## src/rtl/oser_pio_tx.sv

```systemverilog
// Output-side PIO serializer: parallel words in over VALID/READY, LSB-first serial out on Q with tristate TQ.
// Optional even-parity slot after the last data bit when OSER_PARITY_EN is defined.
module oser_pio_tx #(
   parameter int   WIDTH    = 4,
   parameter logic IDLE_VAL = 1'b1
) (
   input  logic             SCLK,
   input  logic             CDN,
   input  logic             SP,
   input  logic [WIDTH-1:0] DATA,
   input  logic             VALID,
   output logic             READY,
   output logic             Q,
   output logic             TQ,
   output logic             BUSY
);

`ifdef OSER_PARITY_EN
   localparam int LAST = WIDTH;
`else
   localparam int LAST = WIDTH - 1;
`endif
   localparam int SW = LAST + 1;
   localparam int CW = $clog2(LAST + 1);
   localparam logic [CW-1:0] LAST_C = CW'(LAST);

   typedef enum logic {
      ST_IDLE,
      ST_SHIFT
   } state_t;

   state_t           state_q, state_d;
   logic [CW-1:0]    cnt_q, cnt_d;
   logic [SW-1:0]    shift_q, shift_d;
   logic [WIDTH-1:0] hold_q, hold_d;
   logic             hold_full_q, hold_full_d;
   logic             q_q, q_d;
   logic             tq_q, tq_d;
   logic             rdy_en_q;
   logic             accept;
   logic             last_slot;
   logic [SW-1:0]    load_word;

`ifdef OSER_PARITY_EN
   function automatic logic even_parity(input logic [WIDTH-1:0] w);
      return ^w;
   endfunction

   assign load_word = {even_parity(hold_q), hold_q};
`else
   assign load_word = hold_q;
`endif

   // rdy_en_q keeps READY low during reset and for the first edge after release
   assign READY     = rdy_en_q & ~hold_full_q;
   assign BUSY      = (state_q == ST_SHIFT) | hold_full_q;
   assign Q         = q_q;
   assign TQ        = tq_q;
   assign accept    = SP & VALID & READY;
   assign last_slot = (state_q == ST_SHIFT) && (cnt_q == LAST_C);

   always_comb begin
      state_d     = state_q;
      cnt_d       = cnt_q;
      shift_d     = shift_q;
      hold_d      = hold_q;
      hold_full_d = hold_full_q;
      q_d         = q_q;
      tq_d        = tq_q;
      if (SP) begin
         // accept only happens with the holding register empty, so it never races a load
         if (accept) begin
            hold_d      = DATA;
            hold_full_d = 1'b1;
         end
         if (((state_q == ST_IDLE) || last_slot) && hold_full_q) begin
            shift_d     = load_word;
            cnt_d       = '0;
            state_d     = ST_SHIFT;
            hold_full_d = 1'b0;
            q_d         = hold_q[0];
            tq_d        = 1'b0;
         end else if ((state_q == ST_SHIFT) && !last_slot) begin
            shift_d = shift_q >> 1;
            cnt_d   = cnt_q + CW'(1);
            q_d     = shift_q[1];
            tq_d    = 1'b0;
         end else if (last_slot) begin
            state_d = ST_IDLE;
            q_d     = IDLE_VAL;
            tq_d    = 1'b1;
         end
      end
   end

   always_ff @(posedge SCLK or negedge CDN) begin
      if (!CDN) begin
         state_q     <= ST_IDLE;
         cnt_q       <= '0;
         hold_full_q <= 1'b0;
         q_q         <= IDLE_VAL;
         tq_q        <= 1'b1;
         rdy_en_q    <= 1'b0;
      end else begin
         state_q     <= state_d;
         cnt_q       <= cnt_d;
         hold_full_q <= hold_full_d;
         q_q         <= q_d;
         tq_q        <= tq_d;
         rdy_en_q    <= 1'b1;
      end
   end

   // Data registers carry no reset; hold_full_q and state_q qualify their contents
   always_ff @(posedge SCLK) begin
      shift_q <= shift_d;
      hold_q  <= hold_d;
   end

endmodule

```

## config.mk

```make
export PLATFORM = ihp-sg13g2
export DESIGN_NAME = oser_pio_tx
export DESIGN_NICKNAME = d
export VERILOG_FILES = /design/src/rtl/oser_pio_tx.sv
export SDC_FILE = /design/constraint.sdc
export NUM_CORES = 1
export LEC_CHECK = 0
export BUFFER_PORTS_ARGS = -buffer_cell sg13g2_buf_2
export CAP_MARGIN = 10
export CORE_AREA = 20 20 83 86
export CTS_CLUSTER_SIZE = 7
export DETAILED_ROUTE_END_ITERATION = 8
export DIE_AREA = 0 0 103 106
export GPL_ROUTABILITY_DRIVEN = 0
export MAX_ROUTING_LAYER = Metal4
export PLACE_DENSITY = 0.63
export SLEW_MARGIN = 25
export SYNTH_ARGS = -nofsm -noshare
export SYNTH_HDL_FRONTEND = slang
export SYNTH_SLANG_ARGS = --single-unit
```

## constraint.sdc

```tcl
create_clock -name SCLK -period 1.3 [get_ports SCLK]
set_clock_uncertainty 0.05 [all_clocks]
set_input_delay 0.065 -clock SCLK [delete_from_list [all_inputs] [get_ports SCLK]]
set_output_delay 0.065 -clock SCLK [all_outputs]
set_load 0.005 [all_outputs]
```

==> results of run 1 <==
worst max-delay path by stage:
| stage | start | endpoint | slack, ns | cells past startpoint |
|---|---|---|---|---|
| after floorplan | hold_full_q | hold_q[1] | 0.44 | 5 |
| after global placement | hold_full_q | shift_q[2] | 0.46 | 3 |
| after detailed placement | hold_full_q | shift_q[1] | 0.40 | 3 |
| after CTS | hold_full_q | shift_q[1] | 0.37 | 3 |
| after global routing | hold_full_q | shift_q[1] | 0.31 | 3 |
| final | hold_full_q | shift_q[1] | 0.38 | 3 |
layout make-up:
class	instances	area [µm²]	share of cell area (%)
inverters	5	27.22	1.951
clock buffers	3	27.22	1.951
multi-input cells	43	475.4	34.07
repair buffers	14	121.6	8.713
flip-flops and latches	14	685.8	49.15
tie cells	8	58.06	4.161
power by group through the flow:
stage	Combinational [mW]	Clock, mW	Sequential (mW)
floorplan	0.357	0	0.884
global placement	0.395	0	0.904
detailed placement	0.397	0	0.909
CTS	0.399	0.130	0.896
global route	0.446	0.142	0.907
finish	0.394	0.125	0.893
critical path, cell delays in order (launching register included):
cell	delay [ns]
dfrbpq_1	0.21
buf_1	0.16
a22oi_1	0.17
a221oi_1	0.18
stage by stage:
step	util (%)	instance area (µm²)	hold WS, ns
after global placement	36.25	1368	0.2046
final	36.97	1395	0.02989
after detailed placement	36.25	1368	0.2046
after CTS	36.97	1395	0.02272
after floorplan	-	1334	0.1120
after global routing	36.97	1395	0.01213
metal layers:
metal	up-vias	share of wire, %
Metal1	271	-
Metal2	223	47
Metal3	8	51
Metal4	0	1.8
Metal5	-	0
layout by cell type (no fill, tap or decap), types with 3 or more instances in the layout:
master,synthesis,routed
dfrbpq_1,14,14
buf_2,2,14
tiehi,1,8
mux2_1,6,6
nand2_1,6,6
o21ai_1,5,5
inv_1,5,5
nor2b_1,4,4
a21oi_1,3,3
buf_1,0,3
registers in the layout (all words and copies together) (netlist names):
signal / cells
rdy_en_q: 1
state_q: 1
Q: 1
hold_q: 4
cnt_q: 2
shift_q: 3
TQ: 1
hold_full_q: 1
kinds of logic (layout without fill, tap and decap cells):
group | after synthesis | in the layout | share of synthesized area [%]
AO/OA/AOI/OAI | 14 | 14 | 11.59
other | 1 | 8 | 0.5658
flip-flops | 14 | 14 | 53.47
buffers and inverters | 9 | 22 | 8.911
AND/OR/NAND/NOR | 23 | 23 | 16.97
multiplexers | 6 | 6 | 8.487
==> results.cfg, run 1 <==
[worst_setup_path]
cp-end-kind = register
crit_type = reg -> reg
worst_r2r_endpoint = shift_q[1]
cp-start-kind = register
rr_worst_depth = 3
arrival_ns = 0.90
reg2reg_from = hold_full_q
reg2reg_slack_ns = 0.38
crit_path_max_fanout = 8
crit_required_ns = 1.28

[routing]
metal2_length_um = 855
drt_pass1_iterations = 4
final_antenna_net_count = 0
dr_wl_metal3_um = 919
viasPerCell = 5.770
num_vias = 502
drtIter0Drc = 34
avgRoutedWirePerCell_um = 20.78
routed_wl_um = 1808
drcViolationCount = 0
wl_metal4_um = 33

[clocking]
htreeDepth = 1
cts_buffer_depth = 2
post_cts_resized = 0
cts_setup_buffers = 0
clock_latency_ns = 0.17
clk_pin_slew_worst_paths_ns = 0.07
cts_hold_buf = 0
cts_num_sinks = 14
tritoncts = built
root_buffer = buf_2
cts-buffers-inserted = 3

[hold_path]
hold_depth = 2
worstHoldPathType = in -> reg
hold_end = hold_q[0]
hp-start = DATA[0]

[timing]
tightest_slew_ns = 0.1795
final-setup-viol-count = 0
fin_crit_sh_pct = 70.76
tns_ns = 0
maxSlewViolCount = 0
worst_slack_ns = 0.3801
finalHoldViolCount = 0
drv_fanout = 0
rsz0062_at_grt = no
fin_crit_ns = 0.9199
relSlewSlack_pct = 92.84
fmax_mhz = 1087

[die]
taps = 0
num_rows = 16
fp.dieH_um = 106
fp.dieW_um = 103
start_util_pct = 33.99
pin_count = 12
die-area_um2 = 10920
core_area_um2 = 3774

[synth]
synth_top_area_share_pct = 53.47
synth.largest_area_cell = dfrbpq_1
syn_avg_cell_area_um2 = 19.15
ys_ff_latch = 14
ys_seq_area_share_pct = 53.47
syn_area_um2 = 1283
ys_types = 24
synthTopCellsByArea = dfrbpq_1 53%, mux2_1 8.5%, buf_16 3.5%
ys_top_cells_by_count = 14 x dfrbpq_1, 6 x mux2_1, 6 x nand2_1
ys.flop_type = dfrbpq_1
yosysMostFrequentCell = dfrbpq_1
syn_inst = 67
synth_warnings = 1

[global_routing]
use_metal2_pct = 5.425
grt_use_total_pct = 3.546
antenna_found_initial = 0
grt_pass1_wl_um = 2923
grt_max_degree = 9
use_metal4_pct = 0
grt.overflow.total = 0
use_metal3_pct = 4.740
grt_busiest_layer = Metal2
grt_pass1_vias = 520

[place]
dp_slack_ns = 0.4021
place_inst = 84
post-dp-hpwl_um = 1489
port-buffer-count = 11

[power]
pwr-share-comb_pct = 27.9
power_mw = 1.412
seq_power_share_pct = 63.2
leakage_nw = 156.7
p_sw_share_pct = 23.79
p_clk_share_pct = 8.8
power.switching_uw = 336.0
p_per_area_nw_per_um2 = 1012
vdd_drop_max_mv = 4.695
p_int_mw = 1.076

[flow_run]
drv_cap = 0

[layout]
syn_to_final_growth_pct = 8.769
fill_cells = 237
layout.cells.non_filler = 87
nets = 97
drive_above_1_share_pct = 19.54
diodes = 0

[run_status]
outcome = finished clean
(Power assumes the default switching activity.)
==> inputs of run 2 (changes only) <==
- ABC_AREA: default -> 1
- PLACE_DENSITY: 0.63 -> 0.59
- clock period: 1.3 -> 0.85 ns (I/O delays scaled with it)
==> run 2 against run 1 <==
Compared with the run above:
- global-route usage up 0.22 points
- cell area up 3.3%
- largest power group unchanged
- fmax up 17%
- critical path type unchanged
- register-to-register slack worse by 0.32 ns
- first-iteration DRC count down 56%
- critical path depth up 3
- final cell count up 17%
- synthesized cell count up 7.5%
==> results.cfg, run 2 <==
[synth]
ys_top_cells_by_count = 14 x dfrbpq_1, 13 x nand2_1, 12 x inv_1
ys_seq_area_share_pct = 59.62
syn_area_um2 = 1150
synthTopCellsByArea = dfrbpq_1 60%, nand2_1 8.2%, inv_1 5.7%
syn_avg_cell_area_um2 = 15.98
ys_types = 13
ys.flop_type = dfrbpq_1
synth_warnings = 1
synth_top_area_share_pct = 59.62
ys_ff_latch = 14
yosysMostFrequentCell = dfrbpq_1
synth.largest_area_cell = dfrbpq_1
syn_inst = 72

[timing]
fmax_mhz = 1272
final-setup-viol-count = 0
fin_crit_ns = 0.7859
maxSlewViolCount = 0
finalHoldViolCount = 0
fin_crit_sh_pct = 92.46
worst_slack_ns = 0.06411
tightest_slew_ns = 0.1273
tns_ns = 0
drv_fanout = 0
relSlewSlack_pct = 94.92

[power]
vdd_drop_max_mv = 6.012
leakage_nw = 150.5
p_sw_share_pct = 25.03
p_int_mw = 1.594
p_clk_share_pct = 9.1
seq_power_share_pct = 65.1
power.switching_uw = 532.4
p_per_area_nw_per_um2 = 1476
pwr-share-comb_pct = 25.8

[layout]
final_cell_mix = 14 x buf_2, 13 x nand2_1, 11 x dfrbpq_1, 11 x inv_1, 8 x tiehi
fin_area_um2 = 1441
layout.cells.non_filler = 102
diodes = 0
area.sequential_um2 = 691.3
final_common_cell = buf_2
reg_top3 = hold_q x4, shift_q x3, cnt_q x2
drive_above_1_share_pct = 25.49
syn_to_final_growth_pct = 25.24
multi_input_area_um2 = 381.0
fill_cells = 251
largest_register_ffs = 4
nets = 112
top_register = hold_q

[die]
fp.dieW_um = 103
start_util_pct = 30.48
core_area_um2 = 3774
num_rows = 16
pin_count = 12
taps = 0
fp.dieH_um = 106
die-area_um2 = 10920

[routing]
num_vias = 483
drtIter0Drc = 15
final_antenna_net_count = 0
viasPerCell = 4.735
drt_pass1_iterations = 4
wl_metal4_um = 5
dr_wl_metal3_um = 836
metal2_length_um = 956
routed_wl_um = 1799
drcViolationCount = 0
avgRoutedWirePerCell_um = 17.64

[worst_setup_path]
arrival_ns = 0.78
reg2reg_slack_ns = 0.06
crit_path_cell_trace = nand2_2, nand2_2, nand2_2, nor2_2, nand2_1, o21ai_1
cp_slowest_stage_delay_ns = 0.22
cp-start-kind = register
crit_family = simple AND/OR/NAND/NOR gates
cp-end-kind = register
cpMostUsedCell = nand2_2
crit_path_top_delay_cell = dfrbpq_2
path_buf_inv = 0
crit_required_ns = 0.84
crit_type = reg -> reg
crit_path_max_fanout = 4

[place]
port-buffer-count = 11
post_dp_cell_area_um2 = 1308
dp_slack_ns = 0.03715
place_inst = 92
post-dp-hpwl_um = 1426

[clocking]
root_buffer = buf_2
tritoncts = built
cts_buffer_depth = 2
clk_pin_slew_worst_paths_ns = 0.07
htreeDepth = 1
cts-buffers-inserted = 3
cts_num_sinks = 14
clock_latency_ns = 0.17

[global_routing]
antenna_found_initial = 0
grt.overflow.total = 0
grt_max_degree = 9
grt_use_total_pct = 3.763
grt_pass1_wl_um = 3153
grt_pass1_vias = 540

[hold_path]
worstHoldPathType = in -> reg

[flow_run]
drv_cap = 0

[run_status]
outcome = finished clean
[run 2: worst register-to-register path, delay by kind of cell (launching register included)]
kind / cells / stage delay, ns
AND/OR/NAND/NOR: 5 / 0.33
flip-flops: 1 / 0.22
AO/OA/AOI/OAI: 1 / 0.05
[run 2: power by group through the flow]
| stage | clock [mW] | sequential [mW] | combinational, mW |
|---|---|---|---|
| 6_report | 0.195 | 1.38 | 0.548 |
| 5_1_grt | 0.232 | 1.40 | 0.646 |
| 4_1_cts | 0.205 | 1.38 | 0.535 |
| 3_5_place_dp | 0 | 1.40 | 0.521 |
| 3_3_place_gp | 0 | 1.39 | 0.513 |
| 2_1_floorplan | 0 | 1.37 | 0.351 |
[run 2: logic make-up after synthesis]
family	share of synthesized area, %
flops	59.62
compound gates	10.25
other cells	0.6309
buf+inv	6.940
simple gates	22.56
[run 2: final timing paths]
kind	cells after the start	to	startpoint
hold reg to reg	2	hold_q[3]	hold_q[3]
min in group asynchronous	1	hold_full_q	CDN
setup reg to reg	6	shift_q[3]	cnt_q[0]
setup / recovery	6	shift_q[3]	cnt_q[0]
hold / removal	3	cnt_q[0]	SP
max in group asynchronous	1	Q	CDN
[run 2: area by class of cell]
cell class	count	share of cell area, %
repair buffers	21	14.99
clock buffers	3	1.889
inverters	12	4.660
flip-flops and latches	14	47.98
tie cells	8	4.030
multi-input cells	44	26.45
[run 2: metal layers]
| metal | vias up | part of all wire (%) | global-route usage [%] |
|---|---|---|---|
| Metal1 | 286 | - | - |
| Metal2 | 195 | 53 | 6.115 |
| Metal3 | 2 | 46 | 4.773 |
| Metal4 | 0 | 0.28 | 0 |
| Metal5 | - | 0 | - |
[run 2: timing repair]
action	4_1_cts	5_1_grt
setup endpoints to repair	0	10
hold endpoints to repair	4	0
gates resized for setup	0	7
setup buffers	0	3
hold buffers	4	0
[run 2: metrics by stage]
stage / util [%] / total power, mW / hold WS [ns]
after floorplan: - / 1.719 / 0.08951
after global placement: 34.66 / 1.903 / 0.1681
after detailed placement: 34.66 / 1.917 / 0.1731
after CTS: 37.12 / 2.116 / 0.006153
after global routing: 38.17 / 2.284 / 0.02845
final: 38.17 / 2.127 / 0.04136
==> inputs of run 3 (changes only) <==
- CELL_PAD_IN_SITES_DETAIL_PLACEMENT: default -> 1
- CELL_PAD_IN_SITES_GLOBAL_PLACEMENT: default -> 1
- PLACE_DENSITY: 0.59 -> 0.69
- SETUP_SLACK_MARGIN: default -> 0.2
==> run 3 against run 2 <==
Compared with the run above:
- via count grew 13%
- core utilization grew 4.1 points
- non-clock buffer count grew 11
- hold slack gained 0.014 ns
- sequential share of layout area shrank 4.6 points
- cell area grew 11%
- die area is the same
- register-to-register slack lost 0.02 ns
- sequential power is essentially flat
- critical path type unchanged
- largest cell class unchanged
==> results.cfg, run 3 (same netlist as run 2, synthesis figures left out) <==
[run_status]
outcome = finished clean

[routing]
routed_wl_um = 2262
final_antenna_net_count = 0
drtIter0Drc = 39
drt_pass1_iterations = 2
drcViolationCount = 0
num_vias = 544
viasPerCell = 4.772
avgRoutedWirePerCell_um = 19.84

[layout]
fin_util_pct = 42.31
reg_top3 = hold_q x4, shift_q x3, cnt_q x2
nets = 123
diodes = 0
fill_cells = 281
layout.cells.non_filler = 114
fin_area_um2 = 1597
syn_to_final_growth_pct = 38.80
final_cell_mix = 18 x buf_2, 12 x buf_1, 10 x dfrbpq_1
largest_register_ffs = 4
final_common_cell = buf_2
top_register = hold_q
drive_above_1_share_pct = 37.72

[die]
pin_count = 12
core_area_um2 = 3774
start_util_pct = 30.48
die-area_um2 = 10920
fp.dieW_um = 103
taps = 0
fp.dieH_um = 106
num_rows = 16

[global_routing]
grt_pass1_vias = 611
grt.overflow.total = 0
grt_use_total_pct = 4.169
grt_max_degree = 9
antenna_found_initial = 0
grt_pass1_wl_um = 3484

[place]
post-dp-hpwl_um = 1543
place_inst = 91
post_dp_cell_area_um2 = 1317
port-buffer-count = 11

[worst_setup_path]
crit_path_cell_trace = nand2_2, nand2_2, nand2_2, nor2_2, buf_1, a21oi_2
crit_type = reg -> reg
crit_path_max_fanout = 4
worst_r2r_endpoint = hold_full_q
rr_worst_depth = 6
reg2reg_slack_ns = 0.04
arrival_ns = 0.83
reg2reg_from = cnt_q[1]
crit_family = simple AND/OR/NAND/NOR gates
cp_slowest_stage_delay_ns = 0.21
crit_path_top_delay_cell = dfrbpq_2
cpMostUsedCell = nand2_2
cp-end-kind = register
cp-start-kind = register
crit_required_ns = 0.87
path_buf_inv = 1

[hold_path]
worstHoldPathType = in -> async

[power]
p_per_area_nw_per_um2 = 1506
leakage_nw = 132.6
power_mw = 2.404
vdd_drop_max_mv = 10.70

[timing]
tightest_slew_ns = 0.1091
finalHoldViolCount = 0
fin_crit_sh_pct = 95.39
fin_crit_ns = 0.8108
maxSlewViolCount = 0
drv_fanout = 0
tns_ns = 0
final-setup-viol-count = 0
fmax_mhz = 1233
rsz0062_at_grt = yes
relSlewSlack_pct = 95.65

[clocking]
clk_pin_slew_worst_paths_ns = 0.08
htreeDepth = 1
cts_num_sinks = 14
clock_latency_ns = 0.17
cts-buffers-inserted = 3
cts_buffer_depth = 2
tritoncts = built
root_buffer = buf_2

[flow_run]
drv_cap = 0
-- run 3: area by class of cell --
| type | count | area, µm² | share of cell area, % |
|---|---|---|---|
| timing repair buffer | 32 | 319.3 | 20.00 |
| multi-input combinational | 44 | 420.9 | 26.36 |
| tie | 8 | 58.06 | 3.636 |
| inverter | 12 | 70.76 | 4.432 |
| sequential | 14 | 693.1 | 43.41 |
| clock buffer | 4 | 34.47 | 2.159 |
-- run 3: power breakdown --
group | switching, mW | internal [mW] | total [mW]
registers | 0.105 | 1.28 | 1.39
clock network | 0.129 | 0.0842 | 0.213
logic | 0.420 | 0.382 | 0.802
-- run 3: per-stage QoR --
stage	setup slack, ns	hold slack [ns]
2_1_floorplan	0.1630	0.08951
4_1_cts	0.04344	0.02860
5_1_grt	-0.02499	0.04211
6_report	0.03922	0.05558
3_5_place_dp	0.04019	0.1699
3_3_place_gp	0.07758	0.1665
-- run 3: worst max-delay path by stage --
stage	slack (ns)	cells after the start	to	from
detailed placement	0.04	4	hold_q[3]	hold_full_q
global route	-0.02	6	hold_full_q	cnt_q[1]
CTS	0.04	4	hold_q[3]	rdy_en_q
floorplan	0.16	6	shift_q[3]	cnt_q[0]
global placement	0.08	5	hold_q[1]	rdy_en_q
finish	0.04	6	hold_full_q	cnt_q[1]
-- run 3: layer usage --
metal | part of all wire, % | routed length [µm] | up-vias | global-route usage (%)
Metal5 | 0 | 0 | - | -
Metal4 | 0 | 0 | 0 | 0
Metal2 | 65 | 1459 | 232 | 8.552
Metal3 | 35 | 803 | 0 | 4.016
Metal1 | - | - | 312 | -
-- run 3: what timing repair did --
action,CTS,global route
setup buffers,9,6
hold endpoints to repair,4,0
pin swaps,2,7
resized for setup,7,12
cloned,0,0
setup endpoints to repair,15,15
hold buffers,4,0
